**src/rtl/step_pulse_driver_pkg.sv**
```systemverilog
// Shared types and parameter defaults for the two-axis step/direction pulse driver.
package step_pulse_driver_pkg;

    localparam int unsigned SETUP_CYC_DEF = 2;
    localparam int unsigned HIGH_CYC_DEF  = 4;
    localparam int unsigned LOW_CYC_DEF   = 4;
    localparam int unsigned QDEPTH_DEF    = 8;
    localparam int unsigned POS_W         = 32;

    typedef enum logic [1:0] {
        ST_IDLE  = 2'd0,
        ST_SETUP = 2'd1,
        ST_HIGH  = 2'd2,
        ST_LOW   = 2'd3
    } axis_state_t;

    function automatic int unsigned max3(input int unsigned a, input int unsigned b,
                                         input int unsigned c);
        int unsigned m;
        m = (a > b) ? a : b;
        return (m > c) ? m : c;
    endfunction

endpackage

```
**src/rtl/step_pulse_driver_step_axis_gen.sv**
```systemverilog
// One motion axis: pending-step FIFO, step/dir pulse FSM, position counter and sticky flags.
module step_axis_gen
    import step_pulse_driver_pkg::*;
#(
    parameter int unsigned SETUP_CYC = SETUP_CYC_DEF,
    parameter int unsigned HIGH_CYC  = HIGH_CYC_DEF,
    parameter int unsigned LOW_CYC   = LOW_CYC_DEF,
    parameter int unsigned QDEPTH    = QDEPTH_DEF
) (
    input  logic                    clk,
    input  logic                    reset,
    input  logic                    start,
    input  logic                    req_pos,
    input  logic                    req_neg,
    input  logic                    load_en,
    input  logic signed [POS_W-1:0] ld_val,
    output logic                    step,
    output logic                    dir,
    output logic signed [POS_W-1:0] pos,
    output logic                    busy,
    output logic                    err,
    output logic                    ovf
);

    localparam int unsigned AW      = (QDEPTH > 1) ? $clog2(QDEPTH) : 1;
    localparam int unsigned CNT_MAX = max3(SETUP_CYC, HIGH_CYC, LOW_CYC);
    localparam int unsigned CW      = $clog2(CNT_MAX + 1);

    axis_state_t   state, state_next;
    logic [CW-1:0] cnt, cnt_next;
    logic          dir_next;
    logic          pop;

    logic [QDEPTH-1:0] fifo_mem;
    logic [AW-1:0]     wr_ptr, rd_ptr;
    logic [AW:0]       count, count_next;
    logic              fifo_full, fifo_empty, req_one, push, head;

    assign fifo_full  = (count == (AW+1)'(QDEPTH));
    assign fifo_empty = (count == '0);
    assign req_one    = req_pos ^ req_neg;
    // Fullness is judged before any same-cycle pop, so a pop never makes room for this push.
    assign push       = start && req_one && !fifo_full;
    assign head       = fifo_mem[rd_ptr];

    always_comb begin
        state_next = state;
        cnt_next   = cnt;
        dir_next   = dir;
        pop        = 1'b0;
        unique case (state)
            ST_IDLE: begin
                if (!fifo_empty) begin
                    pop      = 1'b1;
                    dir_next = head;
                    if ((head == dir) || (SETUP_CYC == 0)) begin
                        state_next = ST_HIGH;
                        cnt_next   = CW'(HIGH_CYC - 1);
                    end else begin
                        state_next = ST_SETUP;
                        cnt_next   = CW'(SETUP_CYC - 1);
                    end
                end
            end
            ST_SETUP: begin
                if (cnt == '0) begin
                    state_next = ST_HIGH;
                    cnt_next   = CW'(HIGH_CYC - 1);
                end else begin
                    cnt_next = cnt - CW'(1);
                end
            end
            ST_HIGH: begin
                if (cnt == '0) begin
                    state_next = ST_LOW;
                    cnt_next   = CW'(LOW_CYC - 1);
                end else begin
                    cnt_next = cnt - CW'(1);
                end
            end
            ST_LOW: begin
                if (cnt == '0) begin
                    state_next = ST_IDLE;
                end else begin
                    cnt_next = cnt - CW'(1);
                end
            end
            default: state_next = ST_IDLE;
        endcase
    end

    always_comb begin
        count_next = count;
        if (push && !pop) begin
            count_next = count + (AW+1)'(1);
        end else if (!push && pop) begin
            count_next = count - (AW+1)'(1);
        end
    end

    // step is a registered image of the HIGH state, hence one cycle behind the FSM.
    always_ff @(posedge clk) begin
        if (reset) begin
            state <= ST_IDLE;
            cnt   <= '0;
            dir   <= 1'b0;
            step  <= 1'b0;
            busy  <= 1'b0;
        end else begin
            state <= state_next;
            cnt   <= cnt_next;
            dir   <= dir_next;
            step  <= (state == ST_HIGH);
            busy  <= (count_next != '0) || (state_next != ST_IDLE);
        end
    end

    always_ff @(posedge clk) begin
        if (reset) begin
            wr_ptr <= '0;
            rd_ptr <= '0;
            count  <= '0;
        end else begin
            if (push) begin
                wr_ptr <= wr_ptr + AW'(1);
            end
            if (pop) begin
                rd_ptr <= rd_ptr + AW'(1);
            end
            count <= count_next;
        end
    end

    always_ff @(posedge clk) begin
        if (push) begin
            fifo_mem[wr_ptr] <= req_pos;
        end
    end

    always_ff @(posedge clk) begin
        if (reset) begin
            pos <= '0;
            err <= 1'b0;
            ovf <= 1'b0;
        end else begin
            if ((state_next == ST_HIGH) && (state != ST_HIGH)) begin
                pos <= dir_next ? (pos + POS_W'(1)) : (pos - POS_W'(1));
            end else if (load_en) begin
                pos <= ld_val;
            end
            err <= err | (start & req_pos & req_neg);
            ovf <= ovf | (start & req_one & fifo_full);
        end
    end

endmodule

```
**src/rtl/step_pulse_driver.sv**
```systemverilog
// Two-axis step/direction pulse driver with position tracking and run-completion pulse.
module step_pulse_driver
    import step_pulse_driver_pkg::*;
#(
    parameter int unsigned SETUP_CYC = SETUP_CYC_DEF,
    parameter int unsigned HIGH_CYC  = HIGH_CYC_DEF,
    parameter int unsigned LOW_CYC   = LOW_CYC_DEF,
    parameter int unsigned QDEPTH    = QDEPTH_DEF
) (
    input  logic                    clk,
    input  logic                    reset,
    input  logic                    start,
    input  logic                    Ax,
    input  logic                    fAx,
    input  logic                    Ay,
    input  logic                    fAy,
    input  logic                    load,
    input  logic signed [POS_W-1:0] ld_x,
    input  logic signed [POS_W-1:0] ld_y,
    output logic                    step_x,
    output logic                    step_y,
    output logic                    dir_x,
    output logic                    dir_y,
    output logic signed [POS_W-1:0] pos_x,
    output logic signed [POS_W-1:0] pos_y,
    output logic                    busy,
    output logic                    done,
    output logic                    err_x,
    output logic                    err_y,
    output logic                    ovf_x,
    output logic                    ovf_y
);

    logic busy_x, busy_y, load_en, armed, done_c;

    assign busy    = busy_x | busy_y;
    assign load_en = load && !start && !busy;
    assign done_c  = armed && !start && !busy;

    step_axis_gen #(
        .SETUP_CYC (SETUP_CYC),
        .HIGH_CYC  (HIGH_CYC),
        .LOW_CYC   (LOW_CYC),
        .QDEPTH    (QDEPTH)
    ) u_axis_x (
        .clk     (clk),
        .reset   (reset),
        .start   (start),
        .req_pos (Ax),
        .req_neg (fAx),
        .load_en (load_en),
        .ld_val  (ld_x),
        .step    (step_x),
        .dir     (dir_x),
        .pos     (pos_x),
        .busy    (busy_x),
        .err     (err_x),
        .ovf     (ovf_x)
    );

    step_axis_gen #(
        .SETUP_CYC (SETUP_CYC),
        .HIGH_CYC  (HIGH_CYC),
        .LOW_CYC   (LOW_CYC),
        .QDEPTH    (QDEPTH)
    ) u_axis_y (
        .clk     (clk),
        .reset   (reset),
        .start   (start),
        .req_pos (Ay),
        .req_neg (fAy),
        .load_en (load_en),
        .ld_val  (ld_y),
        .step    (step_y),
        .dir     (dir_y),
        .pos     (pos_y),
        .busy    (busy_y),
        .err     (err_y),
        .ovf     (ovf_y)
    );

    // A run is armed by start and reported once, when start is low and both axes are drained.
    always_ff @(posedge clk) begin
        if (reset) begin
            armed <= 1'b0;
            done  <= 1'b0;
        end else begin
            done  <= done_c;
            armed <= start | (armed & !done_c);
        end
    end

endmodule
```
**config.mk**
```make
export PLATFORM = asap7
export DESIGN_NAME = step_pulse_driver
export DESIGN_NICKNAME = d
export VERILOG_FILES = /design/src/rtl/step_pulse_driver_pkg.sv /design/src/rtl/step_pulse_driver_step_axis_gen.sv /design/src/rtl/step_pulse_driver.sv
export SDC_FILE = /design/constraint.sdc
export NUM_CORES = 1
export LEC_CHECK = 0
export BUFFER_PORTS_ARGS = -buffer_cell BUFx2_ASAP7_75t_R
export CAP_MARGIN = 20
export CORE_UTILIZATION = 50
export CORNER = TC
export DETAILED_ROUTE_END_ITERATION = 7
export HOLD_SLACK_MARGIN = 8.0
export PLACE_DENSITY = 0.81
export SLEW_MARGIN = 20
export SYNTH_ARGS = -nofsm -noshare
export SYNTH_HDL_FRONTEND = slang
export SYNTH_SLANG_ARGS = --single-unit
```
**constraint.sdc**
```tcl
# times in ps, capacitances in fF
create_clock -name clk -period 650 [get_ports clk]
set_input_delay 65 -clock clk [delete_from_list [all_inputs] [get_ports clk]]
set_output_delay 65 -clock clk [all_outputs]
set_load 1 [all_outputs]
```
# Word level (Yosys, flattened, before mapping)
# Cells that the tools add are included.
totals:
  elab_cells: 174
  regBits: 122
classes:
  reduce_logical: 43
  eq_ne: 18
  addsub: 14
  n_mux: 50
  magnitude_cmp: 6
  bitwise: 17
ops:
  columns: ["operator", "n"]
  rows:
  - ["$mux 32", 6]
  - ["$add 32x2->32 const B", 2]
  - ["$sub 32x2->32 const B", 2]
  - ["$mux 2", 12]
  - ["$mux 3", 6]
  - ["$pmux 3 s3", 2]
  - ["$bwmux 8", 2]
  - ["$logic_and 1x1->1", 16]
  - ["$lt 3x4->1 const B", 4]
  - ["$mux 4", 4]
  - ["$pmux 2 s4", 2]
  - ["$add 3x1->3 const B", 4]
  - ["$eq 2x2->1 const B", 6]
  - ["$mux 1", 12]
  - ["$ne 2x2->1 const B", 6]
  - ["$and 1x1->1", 9]
  - ["$logic_not 1->1", 9]
  - ["$add 4x1->4 const B", 2]
  - ["$eq 4x4->1 const B", 2]
  - ["$logic_not 4->1", 2]
  - ["$reduce_bool 2->1", 4]
  - ["$reduce_bool 4->1", 2]
  - ["$sub 4x1->4 const B", 2]
  - ["$bmux 1 s3", 2]
  - ["other kinds (12)", 28]

# Depth between registers and ports, before layout
# Gate-level depths: netlist of run 1.
depth:
  ltp_word: 9
  mapped_depth: 19

# By module
# A second synthesis of run 1 with hierarchy kept.
hier_totals:
  cells_unflattened: 1355
  area_unflattened_um2: 157.420
modules_own_cells:
  columns: ["module", "instances", "cells_each", "area_per_inst_um2", "seq_area_each_um2"]
  rows:
  - ["step_axis_gen (u_axis_y)", 1, 688, 78.528, 17.496]
  - ["step_axis_gen (u_axis_x)", 1, 656, 77.595, 17.496]
  - ["step_pulse_driver", 1, 11, 1.298, 0.583]

# Least setup slack after synthesis of run 1
# Ideal clock, no wire load.
synth_timing:
  path_type: "register -> register"
  from: "register u_axis_x.count[0]"
  to: "register u_axis_x.pos[30]"
  stages_incl_launch_ff: 20
  t_required_ps: 629.5
  arrival_ps: 610.1
  period_less_slack_ps: 630.6
  setup_ps: 20.5
  path_slack_ps: 19.4
  cell_sequence: "DFFHQNx1 BUFx6f AND4x2 OR2x2 BUFx6f AND2x4 AO31x2 INVx3 BUFx4f BUFx2 BUFx3 FAx1 INVx1 OR5x1 AO32x1 OA21x2 OA21x2 OR4x1 AOI22x1 AND4x2"
synth_between:
  word_cells_on_any_way: 10
  classes_between: "1 x eq/ne; 6 x mux; 3 x reduce/logical"
synth_lines:
  columns: ["element", "line_no", "text"]
  rows:
  - ["start: declaration", "step_pulse_driver_step_axis_gen.sv:36", "logic [AW:0] count, count_next;"]
  - ["start signal: assignment", "step_pulse_driver_step_axis_gen.sv:130", "count <= count_next;"]
  - ["$logic_not 4->1", "step_pulse_driver_step_axis_gen.sv:40", "assign fifo_empty = (count == '0);"]
  - ["$mux 1", "step_pulse_driver_step_axis_gen.sv:53", "if (!fifo_empty) begin"]
  - ["$mux 1", "step_pulse_driver_step_axis_gen.sv:51", "unique case (state)"]
  - ["net u_axis_x.dir_next", "step_pulse_driver_step_axis_gen.sv:31", "logic dir_next;"]
  - ["$mux 32", "step_pulse_driver_step_axis_gen.sv:147", "pos <= dir_next ? (pos + POS_W'(1)) : (pos - POS_W'(1));"]
  - ["$mux 32", "step_pulse_driver_step_axis_gen.sv:146", "if ((state_next == ST_HIGH) && (state != ST_HIGH)) begin"]
  - ["end signal: assignment", "step_pulse_driver_step_axis_gen.sv:147", null]
  - ["end signal: assignment", "step_pulse_driver_step_axis_gen.sv:149", "pos <= ld_val;"]
  - ["end: declaration", "step_pulse_driver_step_axis_gen.sv:19", "output logic signed [POS_W-1:0] pos,"]
# The timed path passes the listed nets, and every way through them passes these cells.
# A chain may end at the register's enable or synchronous reset.

# Worst setup path after layout of run 1
layout_timing:
  from: "register u_axis_x.state[0]"
  to: "register u_axis_x.pos[30]"
layout_between:
  elab_chain_cells: 5
  word_cells_on_any_way: 16
  classes_between: "5 x eq/ne; 8 x mux; 3 x reduce/logical"
layout_rtl:
  columns: ["element", "line_no", "text"]
  rows:
  - ["start: declaration", "step_pulse_driver_step_axis_gen.sv:29", "axis_state_t state, state_next;"]
  - ["start signal: assignment", "step_pulse_driver_step_axis_gen.sv:110", "state <= state_next;"]
  - ["$eq 2x2->1, or another cell as far along", "step_pulse_driver_step_axis_gen.sv:51", null]
  - ["$pmux 2 s4", "step_pulse_driver_step_axis_gen.sv:51", null]
  - ["$eq 2x2->1", "step_pulse_driver_step_axis_gen.sv:146", null]
  - ["$logic_and 1x1->1", "step_pulse_driver_step_axis_gen.sv:146", null]
  - ["$mux 32 / $reduce_bool 2->1 (equally long branches)", null, null]
# Several ways; a longest one is shown, not always the timed one.

==> run summary, run 1 <==
layout cell share with drive strength beyond 1: 0.363
M3 GRT Util: 0.216
Yosys warning count: 1
Layout Utilization: 0.545
max_cap viols: 0
Hold Path Class: primary input to flip-flop
Adder-Cell Fraction of Synth Area: 0.00257
Worst Max-Slew Pin Slew: 226 ps
initial core utilization: 0.509
Die ar.: 392 um2
Die Span X: 19.8 um
global-route wire length before repair: 5680 um
CP Data Required Time: 723 ps
DR iter-0 viols: 341
Simple-Gate Fraction of Synth Area: 0.307
CTS tree: done
final worst path period need: 573 ps
via count: 13.1k
Die Y: 19.8 um
Compound-Gate Fraction of Synth Area: 0.289
Critical Path End Type: flip-flop
M4 Resource Use GR: 0.0290
Synth-to-Final Area Change: 7.23%
most frequent cells in the layout: 145 x BUFx2, 141 x INVx1, 122 x DFFHQNx1
slew margin rel.: 0.294
M2 usage: 0.262
Sink Count: 122
gr ovfl total: 0
Final Hold Vio Count: 0
row count: 65
Netlist Area Pre-Place: 159 um2
RSZ-0062 raised after global routing: no
fin crit share: 0.882
Clock Path Buffers: 2
ANT cells: 0
arrival time at the worst endpoint: 647 ps
post-CTS sizing: 0
mean area per synthesized cell: 0.115 um2
Post-CTS Setup Bufs: 0
number of global-route vias before repair: 11.6k
status: completed
Slew Viols, Final: 0
Gate Count Post-Synth: 1376
Yosys reg bits: 122
sequential-to-total area share from yosys stat: 0.224
final wirelength: 3640 um
dpl hpwl: 2610 um
drt pass-1 iters: 4
CP max FO: 65
Clock Latency Late Sink: 89 ps
Final #Nets: 1501
critical path launch point type: flip-flop
I/O Buffers: 145
Reg clk slew, reported paths: 17 ps
CTS Hold Bufs: 0
IO Count: 146
most common cell after layout, fill and taps aside: BUFx2
GR peak layer: M2
synth unique cells: 45
TritonCTS buffer count: 17
Root Buffer: BUFx4
pin count of the biggest net entering global routing: 66
largest family of logic cells by synthesized area: simple AND/OR/NAND/NOR gates
final clock skew: 7.30 ps
antenna-violating nets left: 0
H-tree Lvls: 4
xor-xnor portion of the synthesized cell area: 0.0741
DRC violations left: 0
Fmax: 1740 MHz
Total GRT Usage: 0.110
routability cong.: 0.591
final setup vio count: 0
via/cell ratio: 8.32
core area: 312 um2
Syn Nets: 1450
mean routed wirelength per cell: 2.32 um
Setup TNS Final: 0 ps
crit path kind: flip-flop to flip-flop
==> synthesized netlist by cell type, drive strengths merged <==
master  count  area [um2]
DFFHQN    122        35.6
INV       144        6.36
AO21       92        8.05
OA211      49        5.72
OR4        30        3.06
AO22       10        1.31
OA21      102        10.4
XNOR2      69        11.1
OR2        21        1.84
NAND2     102        8.92
OA222       2       0.350
OR5        38        4.43
OA22        2       0.292
OAI22       4       0.583
NAND3       9        1.44
OAI21      20        2.33
AND3       58        5.07
AOI211     21        3.67
AO31        4       0.933
NOR3        4       0.642
BUF       126        9.94
AOI221      7        1.43
OA31        3       0.656
XOR2        4       0.642
FA          2       0.408
AOI22       6       0.875
AO221      10        1.46
AND4       62        6.36
AOI21      36        4.20
OR3        54        4.72
AND2       70        6.18
NOR2       56        4.90
AO222       2       0.350
AO211       2       0.467
AO33        1       0.146
AO32       22        2.57
AND5       10        1.17
==> final timing paths <==
| check | startpoint | to | slack (ps) | cells past startpoint |
|---|---|---|---|---|
| max | u_axis_x.state[0] | u_axis_x.pos[30] | 77 | 11 |
| min | Ay | u_axis_y.fifo_mem[1] | 13 | 2 |
| max reg2reg | u_axis_x.state[0] | u_axis_x.pos[30] | 77 | 11 |
| min reg2reg | u_axis_x.ovf | u_axis_x.ovf | 53 | 1 |
==> routing by layer <==
metal  part of all wire  wire, um
M2                 0.38      1380
M3                 0.48      1750
M5                0.031       114
M4                 0.11       397
M6                    0         0
M7                    0         0
==> flip-flops by register name (all words and copies together), names as in the netlist, 2 cells and up <==
signal,flops
u_axis_x.cnt,3
u_axis_x.count,4
u_axis_x.fifo_mem,8
u_axis_x.pos,32
u_axis_x.rd_ptr,3
u_axis_x.state,2
u_axis_x.wr_ptr,3
u_axis_y.cnt,3
u_axis_y.count,4
u_axis_y.fifo_mem,8
u_axis_y.pos,32
u_axis_y.rd_ptr,3
u_axis_y.state,2
u_axis_y.wr_ptr,3
==> cell families (layout without fill, tap and decap cells) <==
kind of cell / count (synthesis) / in the layout
buffers and inverters: 270 / 334
flip-flops: 122 / 122
XOR/XNOR: 73 / 73
AO/OA/AOI/OAI: 395 / 395
AND/OR/NAND/NOR: 514 / 514
adder cells (fa/ha/maj): 2 / 2
==> worst max-delay path, stage by stage, from the launching register on <==
cell      delay [ps]
DFFHQNx1          75
NAND2x1           56
OR2x2             53
AND2x4            26
AO31x2            27
BUFx3             82
OR5x1             61
AO221x1           39
NOR3x1            19
OR4x1             46
AOI22x1           17
AND4x2            37
==> metrics by stage <==
step                instance area [um2]  std cells  setup slack (ps)  hold slack (ps)
finish                              170       1570              76.6             13.3
global route                        170       1570              59.7             8.34
CTS                                 170       1570              82.4             11.6
detailed placement                  164       1538              80.0             53.8
global placement                    164       1538              91.8             53.5
floorplan                           159       1376              19.4             51.6
==> cell type report <==
class	count	area, um2
repair buffers	158	11.8
fillers	1586	142
flip-flops and latches	122	35.6
clock inverters	15	2.46
clock buffers	17	3.37
inverters	144	6.37
well taps	130	3.79
multi-input cells	984	107
Power of run 1 is left out: the tool's default activity adds up to more than one toggle a clock period on the data nets, which glitch-free logic cannot reach.
==> run 2: changes to the inputs <==
--- a/config.mk
+++ b/config.mk
@@ -12,6 +12,7 @@
 export DETAILED_ROUTE_END_ITERATION = 7
 export HOLD_SLACK_MARGIN = 8.0
 export PLACE_DENSITY = 0.81
+export RECOVER_POWER = 50
 export SLEW_MARGIN = 20
 export SYNTH_ARGS = -nofsm -noshare
 export SYNTH_HDL_FRONTEND = slang
==> run summary, run 2 (synthesized netlist as in run 1, its figures left out) <==
status: complete, but fails checks
failing checks: slew limit
crit path cell chain: AND4x1 > OR2x2 > AND2x4 > AO31x2 > BUFx3 > OR5x1 > AO221x1 > NOR3x1 > OR4x1 > AOI22x1 > AND4x2
M2 usage: 0.262 (unchanged)
most frequent cells in the layout: 147 x BUFx2, 142 x INVx1, 122 x DFFHQNx1
CP top delay family: simple AND/OR/NAND/NOR gates
fin crit share: 0.893 (+0.0104)
CP max FO: 65 (unchanged)
layout cell share with drive strength beyond 1: 0.362 (-0.00139)
GR peak layer: M2
I/O Buffers: 145 (unchanged)
Die Y: 19.8 um (unchanged)
R2R depth: 11 (unchanged)
DRC violations left: 0 (unchanged)
critical path launch point type: flip-flop
drt pass-1 iters: 4 (unchanged)
final setup vio count: 0 (unchanged)
Bufs and invs on worst path: 1 (unchanged)
CTS tree: done
M3 GRT Util: 0.216 (unchanged)
most common cell after layout, fill and taps aside: BUFx2
ANT cells: 0 (unchanged)
Slew Viols, Final: 50 (+50)
crit-path max cell delay: 83 ps (about the same)
beginning of the worst hold path: Ay
dpl hpwl: 2610 um (unchanged)
Total GRT Usage: 0.110 (unchanged)
DR iter-0 viols: 335 (-1.8%)
Final #Nets: 1501 (unchanged)
Die ar.: 392 um2 (unchanged)
initial core utilization: 0.509 (unchanged)
slew margin rel.: -0.125 (-0.419)
Root Buffer: BUFx4
H-tree Lvls: 4 (unchanged)
number of global-route vias before repair: 11.6k (unchanged)
CTS Hold Bufs: 0 (unchanged)
Post-CTS Setup Bufs: 0 (unchanged)
via count: 13.0k (-0.24%)
flop-to-flop setup slack: 70 ps (-7 ps)
row count: 65 (unchanged)
core area: 312 um2 (unchanged)
Setup TNS Final: 0 ps (unchanged)
crit path kind: flip-flop to flip-flop
max_cap viols: 0 (unchanged)
Hold Path Class: primary input to flip-flop
RSZ-0062 raised after global routing: no
CP Data Required Time: 723 ps (about the same)
Reg clk slew, reported paths: 17 ps (about the same)
Hold Path Cell Cnt: 2 (unchanged)
gr ovfl total: 0 (unchanged)
Sink Count: 122 (unchanged)
Final Hold Vio Count: 0 (unchanged)
post-CTS sizing: 0 (unchanged)
M4 Resource Use GR: 0.0290 (unchanged)
Clock Path Buffers: 2 (unchanged)
TritonCTS buffer count: 17 (unchanged)
Critical Path End Type: flip-flop
Fmax: 1720 MHz (-1.2%)
IO Count: 146 (unchanged)
Crit-path slowest cell: BUFx3
Worst Max-Slew Pin Slew: 360 ps (+134 ps)
Filler cells: 1590 (+0.25%)
via/cell ratio: 8.30 (-0.24%)
Die Span X: 19.8 um (unchanged)
worst reg2reg endpoint: u_axis_x.pos[30]
mean routed wirelength per cell: 2.31 um (-0.30%)
Synth-to-Final Area Change: 7.19% (about the same)
final worst path period need: 580 ps (+6.73 ps)
Clock Latency Late Sink: 90 ps (about the same)
pin count of the biggest net entering global routing: 66 (unchanged)
global-route wire length before repair: 5680 um (unchanged)
antenna-violating nets left: 0 (unchanged)
routability cong.: 0.591 (unchanged)
Top Registers: u_axis_x.pos (32), u_axis_y.pos (32)
final wirelength: 3630 um (-0.30%)
arrival time at the worst endpoint: 653 ps (+6 ps)
worst r2r src: u_axis_x.count[0]
hold-critical path endpoint: u_axis_y.fifo_mem[1]
final clock skew: 8.34 ps (+1.04 ps)
run 2: cell count changes in the layout (fill, tap and decap cells not counted):
cell / previous run / this run
BUFx2: 145 / 147
INVx1: 141 / 142
AND4x2: 2 / 1
BUFx3: 12 / 10
AND4x1: 60 / 61
INVx2: 1 / 0
run 2: stage by stage:
step | area (um2) | hold WS, ps | setup slack, ps | util | std cells
detailed placement | 164 | 53.8 | 80.0 | 0.527 | 1538
global placement | 164 | 53.5 | 91.8 | 0.527 | 1538
finish | 170 | 12.2 | 69.8 | 0.545 | 1570
floorplan | 159 | 51.6 | 19.4 | - | 1376
CTS | 170 | 11.6 | 82.4 | 0.545 | 1570
global route | 170 | 8.53 | 54.5 | 0.545 | 1570
run 2: worst max path at each step:
stage	startpoint	to	slack, ps	cells past startpoint
2_1_floorplan	u_axis_x.count[0]	u_axis_x.pos[30]	19	19
3_3_place_gp	u_axis_x.state[0]	u_axis_x.pos[30]	92	11
3_5_place_dp	u_axis_x.state[0]	u_axis_x.pos[30]	80	11
4_1_cts	u_axis_x.state[0]	u_axis_x.pos[30]	82	11
5_1_grt	u_axis_x.count[0]	u_axis_x.pos[30]	55	11
6_report	u_axis_x.count[0]	u_axis_x.pos[30]	70	11
run 2: area by class of cell:
| class | count | area, um2 | share of cell area |
|---|---|---|---|
| inverters | 144 | 6.36 | 0.0374 |
| repair buffers | 158 | 11.7 | 0.0691 |
| multi-input cells | 984 | 107 | 0.628 |
| clock inverters | 15 | 2.46 | 0.0145 |
| clock buffers | 17 | 3.37 | 0.0198 |
| well taps | 130 | 3.79 | 0.0223 |
| flip-flops and latches | 122 | 35.6 | 0.209 |
run 2: worst register-to-register path, stage by stage, from the launching register on:
cell	delay, ps
DFFHQNx1	82
AND4x1	62
OR2x2	47
AND2x4	27
AO31x2	27
BUFx3	83
OR5x1	79
AO221x1	38
NOR3x1	19
OR4x1	46
AOI22x1	17
AND4x2	37
run 2: routing by layer:
layer  up-vias  wire length (um)  share of wire
M7           -                 0              0
M1        5006                 -              -
M6           0                 0              0
M5           0               111          0.031
M2        7020              1370           0.38
M3         894              1750           0.48
M4         114               403           0.11
Power of run 2 is left out for the same reason.
==> run 3: changes to the inputs <==
--- a/config.mk
+++ b/config.mk
@@ -9,6 +9,7 @@
 export CAP_MARGIN = 20
 export CORE_UTILIZATION = 50
 export CORNER = TC
+export CTS_BUF_LIST = BUFx16f_ASAP7_75t_R
 export DETAILED_ROUTE_END_ITERATION = 7
 export HOLD_SLACK_MARGIN = 8.0
 export PLACE_DENSITY = 0.81
==> run summary, run 3 (synthesized netlist as in run 1, its figures left out) <==
failing checks: slew limit
flop-to-flop setup slack: 72 ps (+2 ps)
Die ar.: 392 um2 (unchanged)
layout cell share with drive strength beyond 1: 0.362 (unchanged)
Post-CTS Setup Bufs: 0 (unchanged)
TritonCTS buffer count: 17 (unchanged)
M4 Resource Use GR: 0.0300 (+0.00100)
CTS Hold Bufs: 0 (unchanged)
global-route wire length before repair: 5680 um (+0.12%)
Hold Path Cell Cnt: 2 (unchanged)
crit path kind: flip-flop to flip-flop
via count: 13.0k (-0.15%)
Hold Path Class: primary input to flip-flop
arrival time at the worst endpoint: 623 ps (-30 ps)
pin count of the biggest net entering global routing: 66 (unchanged)
via/cell ratio: 8.29 (-0.15%)
gr ovfl total: 0 (unchanged)
Setup TNS Final: 0 ps (unchanged)
M3 wire length: 1740 um (-0.46%)
Sink Count: 122 (unchanged)
Final Hold Vio Count: 0 (unchanged)
final setup vio count: 0 (unchanged)
Synth-to-Final Area Change: 8.51%
worst reg2reg endpoint: u_axis_x.pos[30]
H-tree Lvls: 4 (unchanged)
Total GRT Usage: 0.110 (about the same)
CTS tree: done
beginning of the worst hold path: Ay
Final #Nets: 1501 (unchanged)
Clock Latency Late Sink: 61 ps (-29 ps)
most frequent cells in the layout: 146 x BUFx2, 142 x INVx1, 122 x DFFHQNx1
GR peak layer: M2
Die Y: 19.8 um (unchanged)
mean routed wirelength per cell: 2.31 um (about the same)
drt pass-1 iters: 5 (+1)
max_cap viols: 0 (unchanged)
number of global-route vias before repair: 11.6k (-0.026%)
slew margin rel.: -0.133 (-0.00806)
routability cong.: 0.591 (unchanged)
Slew Viols, Final: 50 (unchanged)
CP Data Required Time: 695 ps (-28 ps)
most common cell after layout, fill and taps aside: BUFx2
WHS: 41.9 ps (+29.8 ps)
Clock Path Buffers: 2 (unchanged)
Fmax: 1730 MHz (+0.41%)
M3 GRT Util: 0.215 (-0.000928)
worst r2r src: u_axis_x.count[0]
Critical Path End Type: flip-flop
post-CTS sizing: 0 (unchanged)
final wirelength: 3630 um (about the same)
status: complete, but fails checks
antenna-violating nets left: 0 (unchanged)
ANT cells: 0 (unchanged)
RSZ-0062 raised after global routing: no
Worst Max-Slew Pin Slew: 363 ps (+2.58 ps)
initial core utilization: 0.509 (unchanged)
Reg clk slew, reported paths: 13 ps (-4 ps)
M4 routed WL: 404 um (+0.25%)
final clock skew: 6.08 ps (-2.26 ps)
dpl hpwl: 2610 um (unchanged)
M2 usage: 0.263 (+0.000648)
row count: 65 (unchanged)
M2 Wirelength: 1370 um (unchanged)
DR iter-0 viols: 362 (+8.1%)
R2R depth: 11 (unchanged)
fin crit share: 0.889 (-0.00361)
DRC violations left: 0 (unchanged)
Die Span X: 19.8 um (unchanged)
CP max FO: 65 (unchanged)
Top Registers: u_axis_x.pos (32), u_axis_y.pos (32)
Filler cells: 1572 (-1.1%)
Root Buffer: BUFx16f
critical path launch point type: flip-flop
IO Count: 146 (unchanged)
hold-critical path endpoint: u_axis_y.fifo_mem[1]
final worst path period need: 578 ps (-2.35 ps)
core area: 312 um2 (unchanged)
I/O Buffers: 145 (unchanged)
run 3: cell types whose count changed in the layout (fill, tap and decap cells not counted):
cell / change
BUFx10: -16
BUFx16f: +17
BUFx3: +1
BUFx2: -1
BUFx4: -1
run 3: per-layer routing:
metal,share of wire,vias up
M6,0,0
M1,-,5004
M7,0,-
M5,0.033,0
M4,0.11,116
M2,0.38,7021
M3,0.48,873
run 3: critical path, cell delays in order (launching register included):
cell	delay, ps
DFFHQNx1	81
AND4x1	62
OR2x2	46
AND2x4	26
AO31x2	27
BUFx3	81
OR5x1	61
AO221x1	38
NOR3x1	19
OR4x1	46
AOI22x1	16
AND4x2	37
run 3: worst max-delay path by stage:
stage	startpoint	end	slack, ps	cells after the start
floorplan	u_axis_x.count[0]	u_axis_x.pos[30]	19	19
global placement	u_axis_x.state[0]	u_axis_x.pos[30]	92	11
detailed placement	u_axis_x.state[0]	u_axis_x.pos[30]	80	11
CTS	u_axis_x.state[0]	u_axis_x.pos[30]	82	11
global route	u_axis_x.count[0]	u_axis_x.pos[30]	55	11
finish	u_axis_x.count[0]	u_axis_x.pos[30]	72	11
run 3: final cells by class:
type / count / area (um2) / share of cell area
multi-input combinational: 984 / 107 / 0.620
sequential: 122 / 35.6 / 0.207
timing repair buffer: 158 / 11.8 / 0.0683
inverter: 144 / 6.36 / 0.0369
clock buffer: 17 / 5.45 / 0.0317
tap: 130 / 3.79 / 0.0220
clock inverter: 15 / 2.46 / 0.0143
run 3: metrics by stage:
stage	instances	utilization	instance area, um2	worst slack [ps]
after floorplan	1376	-	159	19.4
after global placement	1538	0.527	164	91.8
after detailed placement	1538	0.527	164	80.0
after CTS	1570	0.552	172	82.5
after global routing	1570	0.552	172	55.2
final	1570	0.552	172	72.2
Power of run 3 is left out for the same reason.
